--- src/rtl/uart_echo_fifo_pkg.sv ---
// rtl/uart_echo_fifo_pkg.sv - shared TX FSM encoding, ASCII constants and default depth.
// UART_ECHO_CRLF_EN adds the CRLF state to the TX FSM encoding.
package uart_echo_fifo_pkg;

    localparam int DEFAULT_DEPTH = 16;
    localparam int BYTE_W        = 8;

    localparam logic [7:0] ASCII_CR = 8'h0D;
    localparam logic [7:0] ASCII_LF = 8'h0A;

    typedef enum logic [1:0] {
        ST_IDLE      = 2'd0,
        ST_WAIT_DONE = 2'd1,
`ifdef UART_ECHO_CRLF_EN
        ST_RELEASE   = 2'd2,
        ST_CRLF      = 2'd3
`else
        ST_RELEASE   = 2'd2
`endif
    } tx_state_e;

endpackage

--- src/rtl/uart_echo_fifo_if.sv ---
// rtl/uart_echo_fifo_if.sv - receiver/transmitter handshake and FIFO status bundle.
interface uart_echo_fifo_if #(
    parameter int DEPTH  = 16,
    parameter int DATA_W = 8
);
    localparam int LVL_W = $clog2(DEPTH) + 1;

    logic [DATA_W-1:0] rx_byte;
    logic              rx_valid;
    logic [DATA_W-1:0] tx_byte;
    logic              tx_send;
    logic              tx_done;
    logic [LVL_W-1:0]  fifo_level;
    logic              fifo_empty;
    logic              fifo_full;
    logic              overflow;

    modport master (
        output rx_byte, rx_valid, tx_done,
        input  tx_byte, tx_send, fifo_level, fifo_empty, fifo_full, overflow
    );

    modport slave (
        input  rx_byte, rx_valid, tx_done,
        output tx_byte, tx_send, fifo_level, fifo_empty, fifo_full, overflow
    );

endinterface

--- src/rtl/uart_sync_fifo.sv ---
// rtl/uart_sync_fifo.sv - single-clock FIFO with level counter and sticky overflow.
module uart_sync_fifo #(
    parameter int DEPTH  = 16,
    parameter int DATA_W = 8,
    localparam int PTR_W = $clog2(DEPTH),
    localparam int LVL_W = PTR_W + 1
) (
    input  logic              clk,
    input  logic              rst,
    input  logic              push,
    input  logic [DATA_W-1:0] push_data,
    input  logic              pop,
    output logic [DATA_W-1:0] pop_data,
    output logic [LVL_W-1:0]  level,
    output logic              empty,
    output logic              full,
    output logic              overflow
);

    logic [DATA_W-1:0] mem [DEPTH];
    logic [PTR_W-1:0]  wr_ptr;
    logic [PTR_W-1:0]  rd_ptr;
    logic              pop_ok;
    logic              push_ok;

    assign empty    = (level == '0);
    assign full     = (level == LVL_W'(DEPTH));
    assign pop_data = mem[rd_ptr];
    assign pop_ok   = pop & ~empty;
    // A pop in the same cycle frees the slot, so a push into a full FIFO still lands.
    assign push_ok  = push & (~full | pop_ok);

    always_ff @(posedge clk or posedge rst) begin
        if (rst) begin
            for (int i = 0; i < DEPTH; i++) begin
                mem[i] <= '0;
            end
            wr_ptr   <= '0;
            rd_ptr   <= '0;
            level    <= '0;
            overflow <= 1'b0;
        end else begin
            if (push_ok) begin
                mem[wr_ptr] <= push_data;
                wr_ptr      <= wr_ptr + PTR_W'(1);
            end
            if (pop_ok) begin
                rd_ptr <= rd_ptr + PTR_W'(1);
            end
            case ({push_ok, pop_ok})
                2'b10:   level <= level + LVL_W'(1);
                2'b01:   level <= level - LVL_W'(1);
                default: level <= level;
            endcase
            if (push && !push_ok) begin
                overflow <= 1'b1;
            end
        end
    end

endmodule

--- src/rtl/uart_echo_fifo.sv ---
// rtl/uart_echo_fifo.sv - RX edge capture into a FIFO and one-byte-at-a-time TX handshake.
// UART_ECHO_CRLF_EN: a transmitted 0x0D is followed by an inserted 0x0A.
module uart_echo_fifo
    import uart_echo_fifo_pkg::*;
#(
    parameter int DEPTH  = DEFAULT_DEPTH,
    parameter int DATA_W = BYTE_W
) (
    input  logic           clk,
    input  logic           rst,
    uart_echo_fifo_if.slave bus
);

    logic              rx_valid_q;
    logic              push;
    logic              pop;
    logic [DATA_W-1:0] head;
    tx_state_e         state_q;
    tx_state_e         state_d;
    logic [DATA_W-1:0] tx_byte_q;
    logic [DATA_W-1:0] tx_byte_d;
    logic              tx_send_q;
    logic              tx_send_d;

    // rx_valid is a level that can stay high for a whole UART frame; push once per rise.
    assign push = bus.rx_valid & ~rx_valid_q;

    uart_sync_fifo #(
        .DEPTH  (DEPTH),
        .DATA_W (DATA_W)
    ) u_fifo (
        .clk       (clk),
        .rst       (rst),
        .push      (push),
        .push_data (bus.rx_byte),
        .pop       (pop),
        .pop_data  (head),
        .level     (bus.fifo_level),
        .empty     (bus.fifo_empty),
        .full      (bus.fifo_full),
        .overflow  (bus.overflow)
    );

    always_ff @(posedge clk or posedge rst) begin
        if (rst) begin
            rx_valid_q <= 1'b0;
            state_q    <= ST_IDLE;
            tx_byte_q  <= '0;
            tx_send_q  <= 1'b0;
        end else begin
            rx_valid_q <= bus.rx_valid;
            state_q    <= state_d;
            tx_byte_q  <= tx_byte_d;
            tx_send_q  <= tx_send_d;
        end
    end

    always_comb begin
        state_d   = state_q;
        tx_byte_d = tx_byte_q;
        tx_send_d = tx_send_q;
        pop       = 1'b0;
        case (state_q)
            ST_IDLE: begin
                if (!bus.fifo_empty) begin
                    pop       = 1'b1;
                    tx_byte_d = head;
                    tx_send_d = 1'b1;
                    state_d   = ST_WAIT_DONE;
                end
            end
            ST_WAIT_DONE: begin
                if (bus.tx_done) begin
                    tx_send_d = 1'b0;
                    state_d   = ST_RELEASE;
                end
            end
            ST_RELEASE: begin
                if (!bus.tx_done) begin
`ifdef UART_ECHO_CRLF_EN
                    state_d = (tx_byte_q == ASCII_CR) ? ST_CRLF : ST_IDLE;
`else
                    state_d = ST_IDLE;
`endif
                end
            end
`ifdef UART_ECHO_CRLF_EN
            ST_CRLF: begin
                tx_byte_d = ASCII_LF;
                tx_send_d = 1'b1;
                state_d   = ST_WAIT_DONE;
            end
`endif
            default: begin
                state_d   = ST_IDLE;
                tx_send_d = 1'b0;
            end
        endcase
    end

    assign bus.tx_byte = tx_byte_q;
    assign bus.tx_send = tx_send_q;

endmodule
--- src/flat_wrapper.sv ---
// flat-port wrapper written by rule: the top's interface ports become plain ports
module uart_echo_fifo_flat import uart_echo_fifo_pkg::*;
#(
    parameter int DEPTH  = DEFAULT_DEPTH,
    parameter int DATA_W = BYTE_W
)
  (clk, rst, bus_rx_byte, bus_rx_valid, bus_tx_done, bus_tx_byte, bus_tx_send, bus_fifo_level, bus_fifo_empty, bus_fifo_full, bus_overflow);
  uart_echo_fifo_if #(.DEPTH(DEPTH), .DATA_W(DATA_W)) bus_i ();
  input  logic clk;
  input  logic rst;
  input wire logic [$bits(bus_i.rx_byte)-1:0] bus_rx_byte;
  input wire logic [$bits(bus_i.rx_valid)-1:0] bus_rx_valid;
  input wire logic [$bits(bus_i.tx_done)-1:0] bus_tx_done;
  output wire logic [$bits(bus_i.tx_byte)-1:0] bus_tx_byte;
  output wire logic [$bits(bus_i.tx_send)-1:0] bus_tx_send;
  output wire logic [$bits(bus_i.fifo_level)-1:0] bus_fifo_level;
  output wire logic [$bits(bus_i.fifo_empty)-1:0] bus_fifo_empty;
  output wire logic [$bits(bus_i.fifo_full)-1:0] bus_fifo_full;
  output wire logic [$bits(bus_i.overflow)-1:0] bus_overflow;
  assign bus_i.rx_byte = bus_rx_byte;
  assign bus_i.rx_valid = bus_rx_valid;
  assign bus_i.tx_done = bus_tx_done;
  assign bus_tx_byte = bus_i.tx_byte;
  assign bus_tx_send = bus_i.tx_send;
  assign bus_fifo_level = bus_i.fifo_level;
  assign bus_fifo_empty = bus_i.fifo_empty;
  assign bus_fifo_full = bus_i.fifo_full;
  assign bus_overflow = bus_i.overflow;
  uart_echo_fifo #(.DEPTH(DEPTH), .DATA_W(DATA_W)) u_core (.clk(clk), .rst(rst), .bus(bus_i));
endmodule
--- config.mk ---
export PLATFORM = asap7
export DESIGN_NAME = uart_echo_fifo_flat
export DESIGN_NICKNAME = d
export VERILOG_FILES = /design/src/rtl/uart_echo_fifo_pkg.sv /design/src/rtl/uart_echo_fifo_if.sv /design/src/rtl/uart_sync_fifo.sv /design/src/rtl/uart_echo_fifo.sv /design/src/flat_wrapper.sv
export SDC_FILE = /design/constraint.sdc
export NUM_CORES = 1
export LEC_CHECK = 0
export BUFFER_PORTS_ARGS = -buffer_cell BUFx2_ASAP7_75t_R
export CAP_MARGIN = 40
export CORE_ASPECT_RATIO = 0.5
export CORE_UTILIZATION = 55
export CORNER = BC
export CTS_BUF_LIST = BUFx4_ASAP7_75t_R BUFx8_ASAP7_75t_R BUFx16f_ASAP7_75t_R
export DETAILED_ROUTE_END_ITERATION = 6
export GPL_TIMING_DRIVEN = 0
export PLACE_DENSITY = 0.87
export SYNTH_ARGS = -nofsm -noshare
export SYNTH_HDL_FRONTEND = slang
export SYNTH_SLANG_ARGS = --single-unit
--- constraint.sdc ---
# times in ps, capacitances in fF
create_clock -name clk -period 310 [get_ports clk]
set_input_delay 15.5 -clock clk [delete_from_list [all_inputs] [get_ports clk]]
set_output_delay 15.5 -clock clk [all_outputs]
set_load 2 [all_outputs]
==> impl_results.md, run 1 <==
* Global route overflow at 0
* Drt pass-1 iters at 4
* CTS Buf Count at 17
* Fraction of registers with async set or reset after synthesis at 1.00
* Share of layout cells above drive strength 1 at 0.342
* Fin util at 0.647
* Bufs on Longest Clock Path at 2
* Final Max Tran Viols at 0
* Switch Pwr at about 1800 uW
* Via-to-Cell Ratio at 7.90
* Worst path max stage delay at 55 ps
* WL/cell at 2.51 um
* Sw Ratio at 0.370
* Die ar. at slightly below 300 sq um
* Die width at 23.4 um
* Max Cap Viol at 0
* Largest cells by area after synthesis: DFFASRHQNx1 46%, OA21x2 11%, AO21x1 10%, INVx1 5.4%, AND2x2 5.2%
* Int Pwr at 3090 uW
* Post-synthesis cell type with the largest combined area: DFFASRHQNx1
* Syn Area/Cell at about 0.14 sq um
* M3 usage at 0.247
* Crit path DAT at about 340 ps
* Antenna cells at 0
* Max Clk Rate at 3430 MHz
* Clock H-tree levels at 4
* CP most frequent cell: FAx1
* CP required at approximately 360 ps
* Vias at 9,555
* Later-pin clock latency in the skew report at 61 ps
* CP endpoint kind: register
* Leak at 0.0659 uW
* Finish-stage setup viols at 0
* Global-route layer with the greatest usage: M2
* Power, Total at 4900 uW
* Post_cts resized at 0
* Critical path class: reg -> reg
* Startpoint Class: register
* Worst-margin pin slew at 123 ps
* Layout net count at 1,133
* Largest net degree at the start of global routing at 59
* IO buf count at 28
* Relative slew slack at 0.614
* Total core area at 225 sq um
* Worst hold path type: in -> async
* Combinational share of power at 0.507
* Mapped Cells at 898
* Most frequent cell after synthesis: INVx1
* Root Driver: BUFx8
* Top Ports at 29
* Fillers at approximately 1k
* Vias in the first global route at between 8k and 9k
* Clock Power Share at 0.180
* Worst setup slack after layout at between 15 and 20 ps
* Top_reg_cell synth: DFFASRHQNx1
* Post-route ant nets at 0
* PD cells at 33,800 nW/um^2
* Post-synth top area share at 0.465
* Post-Syn Area at 126 sq um
* Clk slew on worst S/H paths at 10 ps
* RSZ-0062 raised after global routing: no
* #FFs+latches synth at 154
* Flop pwr share at 0.313
* Ys Warns at 1
* Crit share post-route at 0.940
* All-Layer GR Usage at 0.124
* Final Skew at 5.77 ps
* CP delay by family, top: simple AND/OR/NAND/NOR gates
* Initial DRC Count at 288
* HPWL Detailed at 2.16 mm
* Slowest cell on crit path: DFFASRHQNx1
* Area added between synthesis and finish at 15.6%
* CP bufs+invs at 1
* Slack of the worst reg-to-reg path at approximately 18 ps
* Critical Path Fanout Max at 6
* Critical-path cell list: AND5x2, NOR3x1, FAx1, INVx1, FAx1, AOI211x1, OA22x2, XNOR2x2
* Final GP Congestion at 0.670
* Peak supply drop at 13.0 mV
* Final hold viol count at 0
* Min cycle time layout at 292 ps
* M4 Usage GRT at 0.0433
* Netlist cell types at 34
* M2 GRT Util at 0.291
* Initial Util at 0.559
* First-pass GRT wire length at 4.62 mm
* # DRC at 0
* Pre-CTS worst setup slack at 25.5 ps
* Commonest cells in the netlist: 156 x INVx1, 154 x DFFASRHQNx1, 143 x AO21x1
* Die height at between 10 and 15 um
* Final WL at 3.04 mm
* CTS tree: built
* Row cnt at 39
* Outcome: finished clean
* Sequential fraction of the synthesis area at 0.465
* Clock sinks at 154
## cell type report
class | count | area (sq um) | area share
flip-flops and latches | 154 | 58.4 | 0.402
plain buffers | 68 | 5.03 | 0.0346
clock buffers | 20 | 5.69 | 0.0391
well taps | 78 | 2.27 | 0.0157
tie cells | 154 | 6.74 | 0.0464
multi-input cells | 519 | 55.3 | 0.381
repair buffers | 49 | 4.07 | 0.0280
clock inverters | 12 | 0.904 | 0.00622
inverters | 156 | 6.85 | 0.0472
## what timing repair did
item,in CTS,in global routing
hold endpoints to repair,92,3
hold buffers,18,1
setup buffers,0,0
setup endpoints to repair,0,0
## layer usage
metal  up-vias  routed length (um)  share of wire
M5           4                  88          0.029
M3        1025                1480           0.49
M7           -                   0              0
M6           0                   1        0.00033
M2        5090                 893           0.29
M1        3336                   -              -
M4         100                 581           0.19
## power groups by stage
stage,Combinational [uW],Sequential [uW],Clock [uW]
finish,2480,1530,884
global route,2560,1550,906
CTS,2450,1530,881
detailed placement,2430,1540,0
global placement,2400,1550,0
floorplan,2110,1510,0
## final timing paths
| kind | depth (start not counted) | start | to |
|---|---|---|---|
| setup reg to reg | 8 | u_core.u_fifo.level[2] | u_core.u_fifo.level[3] |
| max in group asynchronous | 7 | rst | u_core.u_fifo.mem[74] |
| hold / removal | 5 | rst | u_core.u_fifo.mem[10] |
| setup / recovery | 8 | u_core.u_fifo.level[2] | u_core.u_fifo.level[3] |
| min in group clk | 4 | bus_rx_byte[2] | u_core.u_fifo.mem[34] |
| hold reg to reg | 2 | u_core.u_fifo.overflow | u_core.u_fifo.overflow |
## state kept, by name (all words and copies together) (netlist names)
signal / count
u_core.rx_valid_q: 1
u_core.u_fifo.mem: 128
u_core.u_fifo.wr_ptr: 4
u_core.u_fifo.rd_ptr: 4
u_core.bus.tx_send: 1
u_core.u_fifo.level: 5
u_core.u_fifo.overflow: 1
u_core.state_q: 2
u_core.bus.tx_byte: 8
## worst min-delay path, cell delays in order
cell and delay [ps]:
BUFx2 10, BUFx2 12, BUFx2 12, BUFx2 13, INVx3 27
## metrics by stage
| stage | area, sq um | hold WS [ps] | std cells | TNS, ps |
|---|---|---|---|---|
| floorplan | 132 | 5.53 | 1051 | 0 |
| global placement | 137 | 20.6 | 1157 | -10891 |
| detailed placement | 137 | 20.8 | 1159 | 0 |
| CTS | 145 | 0.191 | 1209 | 0 |
| global route | 145 | 5.41 | 1210 | 0 |
| finish | 145 | 5.77 | 1210 | 0 |
## kinds of logic after synthesis
logic type,Yosys count,share of synthesized area
xor+xnor,8,0.0102
simple gates,174,0.132
buf+inv,224,0.0944
compound gates,335,0.295
flops,154,0.465
fa+ha+maj,2,0.00325
other cells,1,0.000348
## cell usage in the layout (no fill, tap or decap), drive strengths merged
cell type / count
FA: 2
OAI21: 3
OAI22: 1
AO211: 1
OA22: 1
AO21: 143
AND5: 2
OA211: 4
AO22: 1
NOR2: 5
AOI221: 29
XOR2: 1
AND2: 74
NOR3: 3
AOI21: 1
DFFASRHQN: 154
AO31: 1
AND4: 7
OR2: 6
AND3: 3
AOI22: 1
OA21: 130
AO222: 8
OA31: 3
XNOR2: 7
INV: 168
OR4: 52
BUF: 137
TIEHI: 154
OR3: 4
AOI211: 8
NAND2: 18
(Power assumes the default switching activity.)
==> inputs of run 2 (changes only) <==
--- a/config.mk
+++ b/config.mk
@@ -5,6 +5,7 @@
 export SDC_FILE = /design/constraint.sdc
 export NUM_CORES = 1
 export LEC_CHECK = 0
+export ABC_AREA = 1
 export BUFFER_PORTS_ARGS = -buffer_cell BUFx2_ASAP7_75t_R
 export CAP_MARGIN = 40
 export CORE_ASPECT_RATIO = 0.5
==> impl_results.md, run 2 <==
* Max Clk Rate at 3400 MHz (-0.75%)
* Clock Power Share at 0.197 (+0.017)
* Most frequent cell after synthesis: DFFASRHQNx1
* Final GP Congestion at 0.605 (-9.6%)
* Startpoint Class: register
* Flop pwr share at 0.316 (+0.003)
* Vias at 8,661 (-9.4%)
* Bufs on Longest Clock Path at 2 (unchanged)
* Largest register by flop count: u_core.u_fifo.mem
* WHS at 1.81 ps (-3.96 ps)
* Root Driver: BUFx8
* Commonest cells in the netlist: 154 x DFFASRHQNx1, 115 x NAND2x1, 104 x INVx1
* Most frequent cells in the layout: 154 x DFFASRHQNx1, 154 x TIEHIx1, 115 x NAND2x1
* Clock sinks at 154 (unchanged)
* WL/cell at 2.25 um (-10%)
* Max FFs per register at 128 (unchanged)
* Largest cells by area after synthesis: DFFASRHQNx1 46%, NAND2x1 8.0%, AOI21x1 7.2%, OA21x2 6.1%, NOR2x1 5.9%
* Max Cap Viol at 0 (unchanged)
* Relative slew slack at 0.738 (+0.124)
* Critical path class: reg -> reg
* Via-to-Cell Ratio at 7.23 (-8.4%)
* Wire length on M3 at 1.35 mm (-8.7%)
* RSZ-0062 raised after global routing: no
* Initial Util at 0.561 (+0.00144)
* Row cnt at 39 (unchanged)
* Final Max Tran Viols at 0 (unchanged)
* Post-Syn Area at 126 sq um (+0.51%)
* Fillers at 1,006 (-0.20%)
* Clock H-tree levels at 4 (unchanged)
* Drt pass-1 iters at 4 (unchanged)
* Peak supply drop at 12.8 mV (-1.3%)
* #FFs+latches synth at 154 (unchanged)
* First-pass GRT wire length at 4.24 mm (-8.1%)
* CP endpoint kind: register
* Layout net count at 1,121 (-1.1%)
* Crit share post-route at 0.948 (+0.00713)
* Vias in the first global route at 7,918 (-5.5%)
* CTS Buf Count at 17 (unchanged)
* Outcome: finished clean
* Fraction of registers with async set or reset after synthesis at 1.00 (unchanged)
* Largest net degree at the start of global routing at 54 (-8.5%)
* Initial DRC Count at 259 (-10%)
* Final WL at 2.70 mm (-11%)
* Mapped Cells at 858 (-4.5%)
* Final hold viol count at 0 (unchanged)
* Clk slew on worst S/H paths at 11 ps (about the same)
* Finish-stage setup viols at 0 (unchanged)
* Top Ports at 29 (unchanged)
* CP required at 354 ps (-2 ps)
* Area added between synthesis and finish at 17.7%
* Post-synth top area share at 0.462 (-0.00236)
* Syn Area/Cell at 0.147 sq um (+5.2%)
* Switch Pwr at 1870 uW (+3.4%)
* Sw Ratio at 0.403 (+0.0330)
* Combinational share of power at 0.487 (-0.020)
* Worst-margin pin slew at 83.7 ps (-39.7 ps)
* Critical Path Fanout Max at 8 (+2)
* Share of layout cells above drive strength 1 at 0.263 (-0.0785)
* Final Skew at 6.92 ps (+1.15 ps)
* Min cycle time layout at 294 ps (+2.21 ps)
* CTS tree: built
* Fin util at 0.660 (+0.0132)
* Crit path DAT at 337 ps (about the same)
* Leak at 0.0729 uW (+11%)
* Worst setup slack after layout at 16.2 ps (-2.21 ps)
* Netlist cell types at 30 (-12%)
* Int Pwr at 2780 uW (-10%)
* HPWL Detailed at 1.91 mm (-11%)
* Sequential fraction of the synthesis area at 0.462 (-0.00236)
* Pre-CTS worst setup slack at 13.1 ps (-12.5 ps)
* Ys Warns at 1 (unchanged)
* DR WL M4 at 393 um (-32%)
* PD cells at 31,300 nW/um^2 (-7.2%)
* Top_reg_cell synth: DFFASRHQNx1
* IO buf count at 28 (unchanged)
* Global route overflow at 0 (unchanged)
* Later-pin clock latency in the skew report at 62 ps (about the same)
* Post-route ant nets at 0 (unchanged)
* M2 WL at 908 um (+1.7%)
* Die height at 12.7 um (+0.22%)
* Antenna cells at 0 (unchanged)
* Worst hold path type: in -> reg
* Total core area at 225 sq um (+0.25%)
* Die ar. at 298 sq um (+0.46%)
* Die width at 23.4 um (+0.24%)
* All-Layer GR Usage at 0.113 (-0.0111)
* # DRC at 0 (unchanged)
* Post-synthesis cell type with the largest combined area: DFFASRHQNx1
[run 2: changes by cell type in the layout (fill, tap and decap cells not counted), moves of 22 or more]
cell      before  now
NAND2x1       18  115
NOR2x1         5   85
AO21x1       143   66
AOI21x1        1   78
AND2x2        74    9
OA21x2       130   75
INVx1        155  102
OR4x1         52    0
OAI21x1        3   46
AOI221x1      29    7
[run 2: routing by layer]
layer  part of all wire  track usage  up-vias
M7                    0            0        -
M6              0.00037            0        0
M5                0.017       0.0236        4
M4                 0.15       0.0241       54
M3                 0.50        0.227      746
M2                 0.34        0.280     4758
M1                    -            -     3099
[run 2: cell families after synthesis]
family                     count (synthesis)  share of synthesized area
xor gates and xnor gates                   9                     0.0114
buffers and inverters                    159                     0.0756
DFF                                      154                      0.462
AOI/OAI and AO/OA                        289                      0.252
other                                      1                   0.000346
adders and majority gates                  2                    0.00323
and+or+nand+nor                          244                      0.195
[run 2: worst paths after layout]
| path | startpoint | endpoint | slack [ps] | cells past startpoint |
|---|---|---|---|---|
| max reg2reg | u_core.u_fifo.level[2] | u_core.u_fifo.level[3] | 16 | 13 |
| min | bus_rx_valid | u_core.rx_valid_q | 2 | 5 |
| max | u_core.u_fifo.level[2] | u_core.u_fifo.level[3] | 16 | 13 |
| min in group asynchronous | rst | u_core.u_fifo.mem[58] | 5 | 6 |
| min reg2reg | u_core.u_fifo.overflow | u_core.u_fifo.overflow | 38 | 1 |
| max in group asynchronous | rst | u_core.u_fifo.level[3] | 239 | 7 |
[run 2: layout make-up]
cell class / instances / area, sq um / share of cell area
clock inverter: 10 / 0.787 / 0.00530
multi-input combinational: 544 / 58.3 / 0.392
timing repair buffer: 77 / 6.44 / 0.0434
buffer: 52 / 4.80 / 0.0323
tie: 154 / 6.74 / 0.0453
tap: 78 / 2.27 / 0.0153
inverter: 107 / 4.80 / 0.0323
clock buffer: 22 / 6.11 / 0.0411
sequential: 154 / 58.4 / 0.393
[run 2: worst max-delay path, stage by stage, from the launching register on]
cell and delay, ps:
DFFASRHQNx1 48, NAND2x2 22, NOR2x2 19, AOI21x1 17, BUFx6f 20, NAND2x1 16
INVx2 15, FAx1 18, INVx1 18, FAx1 16, INVx1 13, AND2x2 18
AOI21x1 7, XOR2x2 25
[run 2: repair_timing]
item                                    CTS  global route
hold buffers                             44             0
gates resized for setup                   0             1
endpoints found under the hold margin    91             0
setup buffers                             0             1
endpoints found under the setup margin    0             1
[run 2: power by group through the flow]
stage	clock network (uW)	registers, uW	logic, uW
2_1_floorplan	0	1460	1940
3_3_place_gp	0	1490	2180
3_5_place_dp	0	1480	2230
4_1_cts	916	1470	2250
5_1_grt	943	1490	2360
6_report	916	1470	2270
[run 2: per-stage QoR]
step                      power [uW]  area, sq um  std cells  setup TNS [ps]
after floorplan                 3410          133       1011               0
after global placement          3670          137       1117          -10603
after detailed placement        3710          138       1121               0
after CTS                       4640          149       1197               0
after global routing            4790          149       1198               0
final                           4650          149       1198               0
==> inputs of run 3 (changes only) <==
--- a/config.mk
+++ b/config.mk
@@ -14,7 +14,7 @@
 export CTS_BUF_LIST = BUFx4_ASAP7_75t_R BUFx8_ASAP7_75t_R BUFx16f_ASAP7_75t_R
 export DETAILED_ROUTE_END_ITERATION = 6
 export GPL_TIMING_DRIVEN = 0
-export PLACE_DENSITY = 0.87
+export PLACE_DENSITY = 0.84
 export SYNTH_ARGS = -nofsm -noshare
 export SYNTH_HDL_FRONTEND = slang
 export SYNTH_SLANG_ARGS = --single-unit
==> constraint.sdc (replaced) <==
# times in ps, capacitances in fF
create_clock -name clk -period 302 [get_ports clk]
set_input_delay 15.1 -clock clk [delete_from_list [all_inputs] [get_ports clk]]
set_output_delay 15.1 -clock clk [all_outputs]
set_load 2 [all_outputs]
==> impl_results.md, run 3 (same netlist as run 2, synthesis figures left out) <==
* CP required at 350 ps (-4 ps)
* Max Cap Viol at 0 (unchanged)
* WHS at 1.78 ps (-0.0288 ps)
* Area added between synthesis and finish at 17.0%
* Via-to-Cell Ratio at 7.32 (+1.2%)
* Hold Startpoint: bus_rx_valid
* Die ar. at 298 sq um (unchanged)
* Global route overflow at 0 (unchanged)
* Clock sinks at 154 (unchanged)
* Most frequent cells in the layout: 154 x DFFASRHQNx1, 154 x TIEHIx1, 115 x NAND2x1
* Slack of the worst reg-to-reg path at 24 ps (+8 ps)
* Later-pin clock latency in the skew report at 62 ps (about the same)
* Root Driver: BUFx8
* Clk slew on worst S/H paths at 10 ps (about the same)
* IO buf count at 28 (unchanged)
* Post-route ant nets at 0 (unchanged)
* Critical-path cell list: NAND2x2, NOR2x2, AOI21x1, NAND2x1, INVx1, FAx1, INVx1, FAx1, INVx1, AND2x2, AOI21x1, XOR2x2
* Hold path depth at 5 (unchanged)
* Worst hold path type: in -> reg
* PD cells at 32,000 nW/um^2 (+2.3%)
* Slowest cell on crit path: DFFASRHQNx1
* DR WL M4 at 399 um (+1.5%)
* Antenna cells at 0 (unchanged)
* CP endpoint kind: register
* Share of layout cells above drive strength 1 at 0.261 (-0.00287)
* Clock H-tree levels at 4 (unchanged)
* Crit path DAT at 326 ps (-12 ps)
* First-pass GRT wire length at 4.32 mm (+1.8%)
* Die width at 23.4 um (unchanged)
* Initial DRC Count at 149 (-42%)
* Critical Path Start: u_core.u_fifo.level[2]
* Min cycle time layout at 278 ps (-16.0 ps)
* Power, Total at 4730 uW (+1.6%)
* WL/cell at 2.30 um (+2.0%)
* Initial Util at 0.561 (unchanged)
* Crit share post-route at 0.920 (-0.0278)
* Startpoint Class: register
* Final WL at 2.74 mm (+1.7%)
* FF-to-FF End: u_core.u_fifo.level[3]
* Total core area at 225 sq um (unchanged)
* Fillers at 1,093 (+8.6%)
* # DRC at 0 (unchanged)
* RSZ-0062 raised after global routing: no
* Largest net degree at the start of global routing at 59 (+9.3%)
* Top Ports at 29 (unchanged)
* Critical path class: reg -> reg
* Max FFs per register at 128 (unchanged)
* Peak supply drop at 15.3 mV (+19%)
* Final hold viol count at 0 (unchanged)
* Leak at 0.0720 uW (-1.3%)
* Outcome: finished clean
* Max Clk Rate at 3600 MHz (+5.8%)
* Critical R2R Launch: u_core.u_fifo.level[2]
* Die height at 12.7 um (unchanged)
* Largest register by flop count: u_core.u_fifo.mem
* Final Max Tran Viols at 0 (unchanged)
* Worst path max stage delay at 51 ps (+2 ps)
* Layout net count at 1,118 (-0.27%)
* Sequential cell area at 58.4 sq um (unchanged)
* Bufs on Longest Clock Path at 2 (unchanged)
* Final GP Congestion at 0.586 (-3.2%)
* Post_cts resized at 0 (unchanged)
* Drt pass-1 iters at 4 (unchanged)
* FF-to-FF path depth at 12 (-1)
* CP most frequent cell: INVx1
* Critical Path Fanout Max at 4 (-4)
* Row cnt at 39 (unchanged)
* Worst Hold Path EP: u_core.rx_valid_q
* Final Skew at 5.98 ps (-0.943 ps)
* All-Layer GR Usage at 0.116 (+0.00275)
* Relative slew slack at 0.673 (-0.0650)
* Vias in the first global route at 7,999 (+1.0%)
* Multi-input logic area at 58.3 sq um (unchanged)
* Wire length on M3 at 1.34 mm (-0.52%)
* CTS tree: built
* HPWL Detailed at 1.92 mm (+0.45%)
* Vias at 8,743 (+0.95%)
* M2 WL at 950 um (+4.6%)
* Worst-margin pin slew at 105 ps (+20.8 ps)
* Finish-stage setup viols at 0 (unchanged)
* Fin util at 0.656 (-0.00414)
* CTS Buf Count at 17 (unchanged)
run 3: cell count changes in the layout (fill, tap and decap cells not counted):
cell     previous run  this run
BUFx16f            19        18
INVx5               3         1
BUFx2             105       104
INVx2               6         8
INVx4               2         4
INVx1             102       103
BUFx8               5         2
BUFx6f              9         8
run 3: repair_timing:
action | in CTS | in global routing
setup buffers | 1 | 0
hold buffers | 43 | 0
setup endpoints to repair | 2 | 0
endpoints found under the hold margin | 96 | 0
run 3: critical path: cells and delay by family, from the launching register on:
kind	cells	cell delay, ps
DFF	1	51
adders and majority gates	2	37
xor gates and xnor gates	1	25
and+or+nand+nor	4	75
AOI/OAI and AO/OA	2	21
buffers and inverters	3	53
run 3: power breakdown:
part | switching, uW | internal [uW]
sequential | 221 | 1290
combinational | 1350 | 969
clock | 351 | 547
run 3: metrics by stage:
step / instances / TNS [ps] / area (sq um) / setup slack, ps
after CTS: 1195 / 0 / 148 / 24.3
after global routing: 1195 / 0 / 148 / 12.8
after floorplan: 1011 / 0 / 133 / 7.35
after detailed placement: 1119 / -15.7 / 138 / -15.6
after global placement: 1117 / -12.9 / 137 / -12.9
final: 1195 / 0 / 148 / 24.2
run 3: layout make-up:
cell class                      instances  area share
Inverter                              107      0.0324
Clock buffer                           19      0.0378
Multi-Input combinational cell        544       0.395
Sequential cell                       154       0.395
Tap cell                               78      0.0154
Tie cell                              154      0.0456
Buffer                                 52      0.0325
Timing Repair Buffer                   74      0.0400
Clock inverter                         13     0.00632
run 3: worst max path at each step:
stage | to | slack [ps] | depth (start not counted)
4_1_cts | u_core.u_fifo.level[3] | 24 | 12
3_5_place_dp | u_core.u_fifo.level[3] | -16 | 12
2_1_floorplan | u_core.u_fifo.level[3] | 7 | 12
3_3_place_gp | u_core.u_fifo.level[3] | -13 | 12
6_report | u_core.u_fifo.level[3] | 24 | 12
5_1_grt | u_core.u_fifo.level[3] | 13 | 12
run 3: routing by layer:
| metal | global-route usage | share of wire | up-vias |
|---|---|---|---|
| M1 | - | - | 3093 |
| M5 | 0.0238 | 0.019 | 2 |
| M3 | 0.230 | 0.49 | 709 |
| M4 | 0.0299 | 0.15 | 57 |
| M6 | 0 | 0.00036 | 0 |
| M7 | 0 | 0 | - |
| M2 | 0.285 | 0.35 | 4882 |
